<file path="config.mk">
export PLATFORM = ihp-sg13g2
export DESIGN_NAME = pipe_ctrl
export DESIGN_NICKNAME = d
export VERILOG_FILES = /design/src/rtl/pipe_ctrl_pkg.sv /design/src/rtl/pipe_ctrl_sat_counter.sv /design/src/rtl/pipe_ctrl.sv
export SDC_FILE = /design/constraint.sdc
export NUM_CORES = 1
export LEC_CHECK = 0
export BUFFER_PORTS_ARGS = -buffer_cell sg13g2_buf_2
export CORE_ASPECT_RATIO = 0.7
export CORE_UTILIZATION = 30
export CTS_CLUSTER_DIAMETER = 40
export CTS_CLUSTER_SIZE = 8
export DETAILED_ROUTE_END_ITERATION = 8
export PLACE_DENSITY = 0.51
export SETUP_SLACK_MARGIN = 0.1
export SKIP_LAST_GASP = 1
export SYNTH_ARGS = -nofsm -noshare
export SYNTH_HDL_FRONTEND = slang
export SYNTH_SLANG_ARGS = --single-unit
</file>
<file path="constraint.sdc">
create_clock -name clk -period 2.6 [get_ports clk]
set_clock_uncertainty 0.05 [all_clocks]
set_input_delay 0.13 -clock clk [delete_from_list [all_inputs] [get_ports clk]]
set_output_delay 0.13 -clock clk [all_outputs]
set_load 0.02 [all_outputs]
</file>
<file path="src/rtl/pipe_ctrl_pkg.sv">
// Shared types and constants for the pipeline hazard/stall controller.
package pipe_ctrl_pkg;

  // Controller state encoding; the numeric values appear on the state port.
  typedef enum logic [1:0] {
    RUN      = 2'd0,
    MEM_WAIT = 2'd1,
    ERROR    = 2'd2
  } state_t;

  // Width of the internal memory-wait cycle counter.
  localparam int WAIT_W = 8;

  // Default width of the performance counters.
  localparam int CNT_W_DEF = 16;

endpackage

</file>
<file path="src/rtl/pipe_ctrl_sat_counter.sv">
// Saturating up-counter with synchronous active-high clear.
module sat_counter #(
  parameter int W = 16
) (
  input  logic         clk,
  input  logic         rst,
  input  logic         inc,
  output logic [W-1:0] count
);

  // Count up on inc, stick at all-ones rather than wrapping.
  always_ff @(posedge clk) begin
    if (rst) begin
      count <= '0;
    end else if (inc && (count != '1)) begin
      count <= count + W'(1);
    end
  end

endmodule

</file>
<file path="src/rtl/pipe_ctrl.sv">
// Pipeline control: freezes and flushes for memory stalls, taken branches
// and data hazards, with a memory-timeout error state and two saturating
// performance counters. Control outputs are combinational from the
// registered state and the current inputs.
module pipe_ctrl
  import pipe_ctrl_pkg::*;
#(
  parameter int MEM_TIMEOUT = 255,
  parameter int CNT_W       = CNT_W_DEF
) (
  input  logic             clk,
  input  logic             rst,
  input  logic             hazard,
  input  logic             branch_taken,
  input  logic             mem_req,
  input  logic             mem_ready,
  output logic             pc_freeze,
  output logic             if_freeze,
  output logic             if_flush,
  output logic             id_flush,
  output logic             back_freeze,
  output logic             err,
  output logic [1:0]       state,
  output logic [CNT_W-1:0] stall_cnt,
  output logic [CNT_W-1:0] flush_cnt
);

  state_t            cur_state;
  logic [WAIT_W-1:0] wait_cnt;
  logic              mem_stall;
  state_t            eff_state;

  assign mem_stall = mem_req && !mem_ready;
  // Reset forces the outputs to follow the RUN rules in the same cycle.
  assign eff_state = rst ? RUN : cur_state;

  // Control decode: mem_stall > branch_taken > hazard while running.
  always_comb begin
    pc_freeze   = 1'b0;
    if_freeze   = 1'b0;
    if_flush    = 1'b0;
    id_flush    = 1'b0;
    back_freeze = 1'b0;
    case (eff_state)
      RUN, MEM_WAIT: begin
        // In MEM_WAIT the only stall source is the outstanding access.
        if ((eff_state == RUN) ? mem_stall : !mem_ready) begin
          pc_freeze   = 1'b1;
          if_freeze   = 1'b1;
          back_freeze = 1'b1;
        end else if (branch_taken) begin
          if_flush = 1'b1;
          id_flush = 1'b1;
        end else if (hazard) begin
          pc_freeze = 1'b1;
          if_freeze = 1'b1;
          id_flush  = 1'b1;
        end
      end
      default: begin
        pc_freeze   = 1'b1;
        if_freeze   = 1'b1;
        back_freeze = 1'b1;
      end
    endcase
  end

  // State and wait-cycle tracking; ERROR is left only through rst.
  always_ff @(posedge clk) begin
    if (rst) begin
      cur_state <= RUN;
      wait_cnt  <= '0;
    end else begin
      case (cur_state)
        RUN: begin
          if (mem_stall) begin
            cur_state <= MEM_WAIT;
            wait_cnt  <= WAIT_W'(1);
          end
        end
        MEM_WAIT: begin
          if (mem_ready) begin
            cur_state <= RUN;
            wait_cnt  <= '0;
          end else if (wait_cnt == WAIT_W'(MEM_TIMEOUT)) begin
            cur_state <= ERROR;
            wait_cnt  <= '0;
          end else begin
            wait_cnt <= wait_cnt + WAIT_W'(1);
          end
        end
        default: begin
          cur_state <= ERROR;
          wait_cnt  <= '0;
        end
      endcase
    end
  end

  assign state = cur_state;
  assign err   = (cur_state == ERROR);

  sat_counter #(.W(CNT_W)) u_stall_cnt (
    .clk   (clk),
    .rst   (rst),
    .inc   (pc_freeze),
    .count (stall_cnt)
  );

  sat_counter #(.W(CNT_W)) u_flush_cnt (
    .clk   (clk),
    .rst   (rst),
    .inc   (if_flush),
    .count (flush_cnt)
  );

endmodule
</file>
==> Word-level counts from Yosys, hierarchy flattened <==
Cells that the tools add are included.
{ "classes": {"add_sub_neg": 3, "mux": 22, "reduce_logical": 8, "n_eq_ne": 8} }
{ "op_table": {"columns": ["cell", "n"], "rows": [
  ["adder 16 x 1 -> 16 bit (second input constant)", 2],
  ["inequality test 16 bit (second input constant)", 2],
  ["2-to-1 mux 8 bit", 3],
  ["case mux 8 bit (2 select lines)", 1],
  ["2-to-1 mux 1 bit", 13],
  ["adder 8 x 1 -> 8 bit (second input constant)", 1],
  ["== test 8 bit (second input constant)", 1],
  ["2-to-1 mux 2 bit", 4],
  ["== test 2 x 1 -> 1 bit (second input constant)", 2],
  ["logical NOT 2 bit", 2],
  ["case mux 2 bit (2 select lines)", 1],
  ["logical AND 1 bit", 3],
  ["inequality test 3 bit (second input constant)", 1],
  ["== test 2 bit (second input constant)", 1],
  ["inequality test 2 bit (second input constant)", 1],
  ["AND reduction 2 bit", 1],
  ["OR reduction 2 bit", 1],
  ["logical NOT 1 bit", 1]
]} }
{ "totals": {"register_bits": 42, "word_cells": 45} }

==> Depth between registers and ports, before layout <==
Gate-level depths: netlist (run 1).
{ "logic_depth": {"depth_word": 6, "ltp_mapped": 8, "depth_no_buf": 5} }

==> Hierarchy <==
From an unflattened synthesis (run 1), not the netlist that was laid out.
{ "hier_totals": {"cells_unflattened": 262, "hier_area_um2": 4227.6} }
{ "by_module_without_submodules": {"columns": ["mod", "n_inst", "seq_area_each_um2", "cells_each", "area_per_inst_um2"], "rows": [
  ["sat_counter", 2, 783.8, 96, 1571.3],
  ["pipe_ctrl", 1, 489.9, 70, 1085.0]
]} }

==> Worst setup path before layout (run 1) <==
Ideal clock, no wire load.
{ "synth_path": {"path_kind": "register -> register", "startpoint": "register cur_state[0], in the netlist state[0]", "endpoint": "register u_stall_cnt.count[3]", "n_path_buf": 2, "t_arrival_ns": 1.089, "required_time_ns": 2.410, "path_slack_ns": 1.321, "stages_incl_launch_ff": 8, "period_less_slack_ns": 1.279, "path_cell_list": "dfrbpq_1 -> nor2b_2 -> a221oi_1 -> buf_2 -> buf_2 -> nand2_1 -> nand4_1 -> a221oi_1"} }
{ "synth_via": {"elab_chain_len": 6} }
{ "synth_lines": {"columns": ["element", "line_no", "rtl"], "rows": [
  ["start: declaration", "pipe_ctrl.sv:28", "state_t cur_state;"],
  ["start signal: assignment", "pipe_ctrl.sv:71", "cur_state <= RUN;"],
  ["start signal: assignment", "pipe_ctrl.sv:77", "cur_state <= MEM_WAIT;"],
  ["start signal: assignment", "pipe_ctrl.sv:83", "cur_state <= RUN;"],
  ["2-to-1 mux 2 bit (*)", "pipe_ctrl.sv:35", "assign eff_state = rst ? RUN : cur_state;"],
  ["logical NOT 2 bit", null, null],
  ["2-to-1 mux 1 bit", "pipe_ctrl.sv:47", "if ((eff_state == RUN) ? mem_stall : !mem_ready) begin"],
  ["2-to-1 mux 1 bit", null, null],
  ["2-to-1 mux 1 bit (*)", null, null],
  ["via if_freeze", "pipe_ctrl.sv:18", "output logic if_freeze,"],
  ["logical AND 1 bit (*)", "pipe_ctrl_sat_counter.sv:15", "end else if (inc && (count != '1)) begin"],
  ["end signal: assignment", "pipe_ctrl_sat_counter.sv:16", "count <= count + W'(1);"],
  ["end: declaration", "pipe_ctrl_sat_counter.sv:8", "output logic [W-1:0] count"]
]} }
Mark *: on every way through the listed nets, which the timed path passes. The rest lies on a longest branch.
A chain may end at the register's enable or synchronous reset.

==> Worst setup path after layout (run 1) <==
{ "layout_path": {"startpoint": "register cur_state[0], in the netlist state[0]", "endpoint": "output id_flush"} }
{ "layout_via": {"elab_chain_len": 5} }
{ "layout_lines": {"columns": ["element", "line_no", "rtl"], "rows": [
  ["2-to-1 mux 2 bit (*)", "pipe_ctrl.sv:35", null],
  ["logical NOT 2 bit", "pipe_ctrl.sv:44, pipe_ctrl.sv:47", null],
  ["2-to-1 mux 1 bit (2 in a row)", "pipe_ctrl.sv:47", null],
  ["2-to-1 mux 1 bit (*)", "pipe_ctrl.sv:44", "case (eff_state)"],
  ["end: declaration", "pipe_ctrl.sv:20", "output logic id_flush,"]
]} }
Mark *: on every way between the ends. The rest lies on a longest branch, timed or not.

==> results.cfg, run 1 <==
[pwr]
power.density_nw_per_um2 = 279
p_leak_nw = 522
comb_power_share_pct = 4.3
p_int_mw = 1.17
seqPwrFrac_pct = 64.2
sw_frac_of_total_pct = 16.1
p_switching_mw = 0.224
p_clk_share_pct = 31.5
ir_drop_v = 0.00140

[logic_synthesis]
ys_ff_latch = 42
avgSynthCellArea_um2 = 16.6
synth_top_area_share_pct = 50.6
synthFlopType = dfrbpq_1
synth_top_area_cell = dfrbpq_1
ys_seq_area_share_pct = 50.6
yosys-top-cells-area = dfrbpq_1 (51%), nor2_1 (4.8%), a21oi_1 (4.2%)
synth.most_common_cell = dfrbpq_1
synthTopCellsByCount = dfrbpq_1 (42), nor2_1 (27), a21oi_1 (19), inv_1 (15), nand3_1 (15)
syn-cell-area_um2 = 4070
synth.distinct_cells = 31
syn_inst = 245
yosysWarnings = 1

[drt]
first_iter_violations = 66
antenna_left = 0
drc = 0
wl_um = 7680
via_count = 1897
viasPerCell = 5.48
dr.pass1.iters = 4
avgRoutedWirePerCell_um = 22.2

[finish]
layout-drive-gt1-share_pct = 16.8
antennaDiodeCount = 0
final_nets = 348
syn_to_final_growth_pct = 22.8

[floorplanning]
die_x_um = 174
start_util_pct = 31.0
nWellTaps = 0
io_pins = 46
rows = 25
design.core.area_um2 = 13100
die_y_um = 132
fp.dieArea_um2 = 23100

[clocking]
cts.clk_slew.worst_paths_ps = 30
cts-buffers-inserted = 9
h-tree-depth = 3
cts_tree = done
hold_buffers = 0
clock_latency_ps = 170
clock-sinks = 42
post_cts.repair.setup_buffers = 0
cts_resized = 0
clk_path_buf_depth = 2
cts-root-buf = buf_8

[global_route]
grt_max_degree = 9
grt_overflow = 0
grtUsageTotal_pct = 4.81
grt_pass1_wl_um = 12500
grt_pass1_vias = 1950
antenna_found_initial = 0

[place]
hpwlAfterDp_um = 6050
pre_cts_ws_ps = 944
port_buffers = 45
place_congestion = 0.477

[worst_setup_path]
crit_family = buffers and inverters
crit_type = register to output pin
crit_top_cell = buf_1
rrSetupSlack_ps = 1070
path_max_fanout = 8
cp-start-kind = register
cp_data_arrival_time_ps = 1360
end_kind = output pin
cp.required_ps = 2420
path_cells = nor2b_2 > a221oi_1 > buf_1 > buf_1 > o21ai_1 > inv_1 > buf_2
slowest_stage = a221oi_1
critPathBufInv = 4
cpPeakStageDelay_ps = 270

[sta]
final_hold_viol_count = 0
finalSetupViolations = 0
setup_ws_ps = 1060
finalMaxSlewViolations = 0
tightest_slew_ps = 350
clock.fmax_mhz = 649
max_slew_margin_pct = 86.0
drv_fanout = 0
grt_setup_unrepaired = false
period_needed_ps = 1540
timing.final.crit_share_pct = 59.3
setup_tns_ps = 0

[hold_path]
hp-class = input pin to register

[flow_run]
cap_violations = 0

[outcome]
outcome = complete, no violations
## registers in the layout (all words and copies together), names as in the netlist
signal	flops
u_flush_cnt.count	16
state	2
u_stall_cnt.count	16
wait_cnt	8
## cells in the final DEF (no fill, tap or decap), types with 9 or more instances in the layout
cell type  netlist  layout
xor2_1          11      11
buf_8            1       9
buf_2            3      45
and4_1           9       9
dfrbpq_1        42      42
nor2_1          27      27
and2_1          11      11
a21oi_1         19      19
inv_1           15      21
nand4_1         14      14
nand3_1         15      15
nand2_1         14      14
tiehi            1      42
## power by group through the flow
| stage | combinational (mW) | clock [mW] | sequential (mW) |
|---|---|---|---|
| 2_1_floorplan | 0.0371 | 0 | 0.903 |
| 3_3_place_gp | 0.0600 | 0 | 0.901 |
| 3_5_place_dp | 0.0605 | 0 | 0.901 |
| 4_1_cts | 0.0607 | 0.455 | 0.893 |
| 5_1_grt | 0.0684 | 0.480 | 0.894 |
| 6_report | 0.0602 | 0.438 | 0.893 |
## through the flow
step                area, um2  utilization (%)  cells  power [mW]  hold WS (ps)
floorplan                4370                -    286       0.940           225
global placement         4750             36.2    331       0.961           219
detailed placement       4750             36.2    331       0.962           221
CTS                      5000             38.1    346        1.41          31.3
global route             5000             38.1    346        1.44          40.2
finish                   5000             38.1    346        1.39          43.7
## layer usage
metal	vias up	wire, um	part of all wire (%)	GRT usage [%]
Metal1	1054	-	-	-
Metal2	827	3850	50	11.3
Metal3	16	3790	49	8.29
Metal4	0	43	0.56	0
Metal5	-	0	0	0
## final timing paths
| check | from | to | depth (start not counted) |
|---|---|---|---|
| max | state[0] | id_flush | 7 |
| min | rst | state[1] | 2 |
| min reg2reg | u_flush_cnt.count[3] | u_flush_cnt.count[3] | 2 |
| max reg2reg | state[0] | u_flush_cnt.count[11] | 6 |
## cell families (layout without fill, tap and decap cells)
| logic type | after synthesis | in the layout | synth area share [%] |
|---|---|---|---|
| xor+xnor | 16 | 16 | 5.71 |
| mux | 3 | 3 | 1.34 |
| simple gates | 122 | 122 | 28.7 |
| flops | 42 | 42 | 50.6 |
| other cells | 1 | 42 | 0.178 |
| buf+inv | 24 | 84 | 4.24 |
| compound gates | 37 | 37 | 9.28 |
## area by class of cell
class / count / area (um2)
Fill cell: 859 / 8110
Sequential cell: 42 / 2060
Multi-Input combinational cell: 178 / 1830
Timing Repair Buffer: 53 / 466
Tie cell: 42 / 305
Clock buffer: 9 / 212
Inverter: 16 / 92.5
Clock inverter: 6 / 32.7
Note: power is estimated with default switching activity, not from simulation.
==> run 2: changes to the inputs <==
==> constraint.sdc (replaced) <==
create_clock -name clk -period 1.5 [get_ports clk]
set_clock_uncertainty 0.05 [all_clocks]
set_input_delay 0.075 -clock clk [delete_from_list [all_inputs] [get_ports clk]]
set_output_delay 0.075 -clock clk [all_outputs]
set_load 0.02 [all_outputs]
==> run 2 against run 1 <==
  * Design area increased by 3.7%
  * Clock power grew 76%
  * Register-to-register slack got worse by 860 ps
  * Power up 75%
  * Setup slack worse by 850 ps
  * Global-route usage about the same
  * Sequential cell count stayed put
  * Routed wire length increased by 5.7%
  * Via count grew 3.2%
  * Critical endpoint is now u_flush_cnt.count[11]
  * Largest cell class unchanged
  * Largest power group unchanged
==> results.cfg, run 2 (synthesized netlist as in run 1, its figures left out) <==
[clocking]
hold_buffers = 0
clk_path_buf_depth = 2
cts.clk_slew.worst_paths_ps = 30
cts-buffers-inserted = 9
clock-sinks = 42
clock_latency_ps = 170
cts-root-buf = buf_8
h-tree-depth = 3
cts_tree = done

[finish]
layout-drive-gt1-share_pct = 18.3
ff_latch_area_um2 = 2060
final_common_cell = buf_2
antennaDiodeCount = 0
reg_top3 = u_flush_cnt.count (16), u_stall_cnt.count (16), wait_cnt (8)
final_cells = 366
fillCellCount = 841
final_nets = 368
multi_input_area_um2 = 1840
syn_to_final_growth_pct = 27.4
final_cell_mix = buf_2 (50), dfrbpq_1 (42), tiehi (42)

[hold_path]
hp-start = rst
hold_depth = 2
whs_endpoint = state[1]
hp-class = input pin to register

[drt]
dr.pass1.iters = 4
first_iter_violations = 86
drc = 0
via_count = 1957
avgRoutedWirePerCell_um = 22.2
antenna_left = 0
wl_um = 8110
viasPerCell = 5.35

[global_route]
grt_pass1_wl_um = 12500
grt_overflow = 0
grt_pass1_vias = 1994
grtUsageTotal_pct = 4.84
antenna_found_initial = 0
grt_max_degree = 9

[pwr]
p_leak_nw = 512
power.density_nw_per_um2 = 469
total_power_mw = 2.43
ir_drop_v = 0.00431

[sta]
timing.final.crit_share_pct = 86.2
period_needed_ps = 1290
clock.fmax_mhz = 774
finalMaxSlewViolations = 0
tightest_slew_ps = 383
drv_fanout = 0
max_slew_margin_pct = 84.7
finalSetupViolations = 0
setup_tns_ps = 0
final_hold_viol_count = 0
grt_setup_unrepaired = true

[floorplanning]
rows = 25
die_y_um = 132
design.core.area_um2 = 13100
io_pins = 46
fp.dieArea_um2 = 23100
nWellTaps = 0
die_x_um = 174
start_util_pct = 31.0

[worst_setup_path]
crit_type = register to register
cp_data_arrival_time_ps = 1290
path_max_fanout = 7
rrSetupSlack_ps = 210
reg2reg_from = state[0]
r2r_cells = 8
cp-start-kind = register
r2r_end = u_flush_cnt.count[11]
end_kind = register
cp.required_ps = 1500

[outcome]
outcome = complete, no violations

[place]
placedCellCount = 342
hpwlAfterDp_um = 6360
port_buffers = 45
place_congestion = 0.475

[flow_run]
cap_violations = 0
==> run 2: per-layer routing <==
| metal | GRT usage (%) | routed length [um] | up-vias |
|---|---|---|---|
| Metal5 | 0 | 0 | - |
| Metal4 | 0 | 44 | 0 |
| Metal3 | 8.52 | 3950 | 15 |
| Metal2 | 11.1 | 4120 | 853 |
| Metal1 | - | - | 1089 |
==> run 2: cell type report <==
cell class	instances	share of cell area (%)
sequential	42	39.7
tie	42	5.88
clock inverter	6	0.630
clock buffer	9	4.10
multi-input combinational	178	35.5
inverter	16	1.79
timing repair buffer	73	12.4
==> run 2: worst max-delay path, stage by stage, from the launching register on <==
cell and delay [ps]:
dfrbpq_1 170, nor2b_2 90, a221oi_1 180, buf_2 140, buf_4 110, nand4_1 100
buf_2 130, or3_1 140, a21oi_1 70
==> run 2: worst max-delay path by stage <==
| stage | slack (ps) | from | cells after the start | end |
|---|---|---|---|---|
| floorplan | 220 | state[0] | 7 | u_stall_cnt.count[3] |
| global placement | 110 | u_stall_cnt.count[2] | 6 | u_stall_cnt.count[11] |
| detailed placement | 90 | state[0] | 7 | u_flush_cnt.count[2] |
| CTS | 110 | state[0] | 8 | id_flush |
| global route | 60 | state[0] | 8 | u_flush_cnt.count[11] |
| finish | 210 | state[0] | 8 | u_flush_cnt.count[11] |
==> run 2: power breakdown <==
| part | switching, mW | total (mW) | internal (mW) |
|---|---|---|---|
| logic | 0.0777 | 0.120 | 0.0419 |
| clock network | 0.316 | 0.769 | 0.453 |
| registers | 0.00859 | 1.54 | 1.53 |
| total | 0.402 | 2.43 | 2.03 |
==> run 2: stage by stage <==
| stage | hold WS, ps | area, um2 | worst slack (ps) | util [%] |
|---|---|---|---|---|
| 5_1_grt | 16.9 | 5180 | 64.9 | 39.5 |
| 3_3_place_gp | 202 | 4850 | 107 | 37.0 |
| 2_1_floorplan | 170 | 4370 | 221 | - |
| 6_report | 25.0 | 5180 | 208 | 39.5 |
| 3_5_place_dp | 201 | 4850 | 90.6 | 37.0 |
| 4_1_cts | 13.0 | 5110 | 109 | 39.0 |
==> run 2: repair_timing <==
item                                    CTS  global route
pin swaps                                 0             4
endpoints found under the setup margin    4            31
setup buffers                             1             8
resized for setup                         1             4
==> run 3: changes to the inputs <==
--- a/config.mk
+++ b/config.mk
@@ -11,7 +11,7 @@
 export CTS_CLUSTER_DIAMETER = 40
 export CTS_CLUSTER_SIZE = 8
 export DETAILED_ROUTE_END_ITERATION = 8
-export PLACE_DENSITY = 0.51
+export PLACE_DENSITY = 0.52
 export SETUP_SLACK_MARGIN = 0.1
 export SKIP_LAST_GASP = 1
 export SYNTH_ARGS = -nofsm -noshare
==> constraint.sdc (replaced) <==
create_clock -name clk -period 1.1 [get_ports clk]
set_clock_uncertainty 0.05 [all_clocks]
set_input_delay 0.055 -clock clk [delete_from_list [all_inputs] [get_ports clk]]
set_output_delay 0.055 -clock clk [all_outputs]
set_load 0.02 [all_outputs]
==> run 3 against run 2 <==
  * The run now ends with negative setup slack unresolved
  * Largest cell class unchanged
  * Utilization rose by 4.9 points
  * Largest power group unchanged
  * Die area stayed put
  * Global-route usage increased by 0.32 points
  * Sequential cell count stayed put
  * Sequential power is 36% higher
  * Setup slack got worse by 350 ps
==> results.cfg, run 3 (synthesized netlist as in run 1, its figures left out) <==
[outcome]
outcome = finished with violations
violations = negative setup slack

[worst_setup_path]
crit_type = register to register
cpPeakStageDelay_ps = 180
cp-start-kind = register
critPathBufInv = 2
path_cells = nor2b_2 > a221oi_1 > buf_8 > buf_2 > and2_2 > and3_1 > mux2_1
end_kind = register
slowest_stage = dfrbpq_2
cp_data_arrival_time_ps = 1250
crit_family = simple AND/OR/NAND/NOR gates
cp.required_ps = 1110
path_max_fanout = 6

[floorplanning]
fp.dieArea_um2 = 23100
nWellTaps = 0
die_y_um = 132
start_util_pct = 31.0
io_pins = 46
rows = 25
design.core.area_um2 = 13100
die_x_um = 174

[global_route]
grt_overflow = 0
grt_pass1_vias = 2269
antenna_found_initial = 0
grt_pass1_wl_um = 13400
grtUsageTotal_pct = 5.16
grt_max_degree = 9

[clocking]
clock_latency_ps = 170
cts.clk_slew.worst_paths_ps = 30
h-tree-depth = 3
cts-root-buf = buf_8
cts-buffers-inserted = 9
clock-sinks = 42
hold_buffers = 0
clk_path_buf_depth = 2
cts_tree = done

[drt]
wl_metal2_um = 4250
viasPerCell = 5.00
antenna_left = 0
highest_layer = Metal4
drc = 0
via_count = 2123
wl_metal3_um = 4120
dr.pass1.iters = 4
dr_wl_metal4_um = 13
first_iter_violations = 98
avgRoutedWirePerCell_um = 19.7
wl_um = 8390

[finish]
final_nets = 426
antennaDiodeCount = 0
stdcell_area_um2 = 5830
final_cell_mix = buf_1 (71), buf_2 (52), tiehi (42)
final_common_cell = buf_1
reg_top3 = u_flush_cnt.count (16), u_stall_cnt.count (16), wait_cnt (8)
syn_to_final_growth_pct = 43.3
layout-drive-gt1-share_pct = 24.7

[sta]
finalSetupViolations = 37
period_needed_ps = 1240
final_hold_viol_count = 0
setup_ws_ps = -141
max_slew_margin_pct = 92.7
drv_fanout = 0
grt_setup_unrepaired = true
finalMaxSlewViolations = 0
clock.fmax_mhz = 806
tightest_slew_ps = 183
timing.final.crit_share_pct = 113

[flow_run]
cap_violations = 0

[pwr]
p_leak_nw = 478
ir_drop_v = 0.00812
power.density_nw_per_um2 = 580
total_power_mw = 3.38

[place]
port_buffers = 45
dpl_cell_area_um2 = 5320
place_congestion = 0.487
hpwlAfterDp_um = 6620

[hold_path]
hp-class = input pin to register
run 3: stage by stage:
step / std cells / util [%] / hold WS, ps / setup WS (ps) / TNS (ps)
after floorplan: 286 / - / 150 / -90.1 / -1030
after global placement: 399 / 40.6 / 260 / -135 / -2390
after detailed placement: 399 / 40.6 / 253 / -152 / -2840
after CTS: 421 / 43.6 / 60.9 / -140 / -3020
after global routing: 425 / 44.5 / 77.6 / -237 / -6830
final: 425 / 44.5 / 75.5 / -141 / -2650
run 3: timing repair:
action / in CTS / in global routing
setup endpoints to repair: 43 / 46
setup buffers: 6 / 4
pin swaps: 18 / 15
hold endpoints to repair: 0 / 0
resized for setup: 13 / 16
run 3: cell type report:
class                           instances  area [um2]
Clock buffer                           10         220
Clock inverter                          6        32.7
Inverter                               16        94.3
Sequential cell                        42        2090
Tie cell                               42         305
Timing Repair Buffer                  131        1200
Multi-Input combinational cell        178        1900
Fill cell                             836        7280
run 3: worst min-delay path: cells and delay by family:
family                 cells  cell delay [ps]
buffers and inverters      2              170
and+or+nand+nor            1               40
run 3: metal layers:
layer   GRT usage [%]  vias up
Metal2           11.7      906
Metal5              0        -
Metal3           9.17        7
Metal4              0        0
Metal1              -     1210
run 3: path summary, 6_finish.rpt:
path,start,to,slack [ps],cells past startpoint
setup / recovery,state[0],u_flush_cnt.count[1],-140,7
hold / removal,rst,u_stall_cnt.count[5],80,3
setup reg to reg,state[0],u_flush_cnt.count[1],-140,7
hold reg to reg,u_stall_cnt.count[13],u_stall_cnt.count[13],290,2
run 3: report_power, final:
| part | switching [mW] | internal, mW |
|---|---|---|
| clock network | 0.429 | 0.628 |
| registers | 0.00584 | 2.10 |
| logic | 0.123 | 0.0987 |
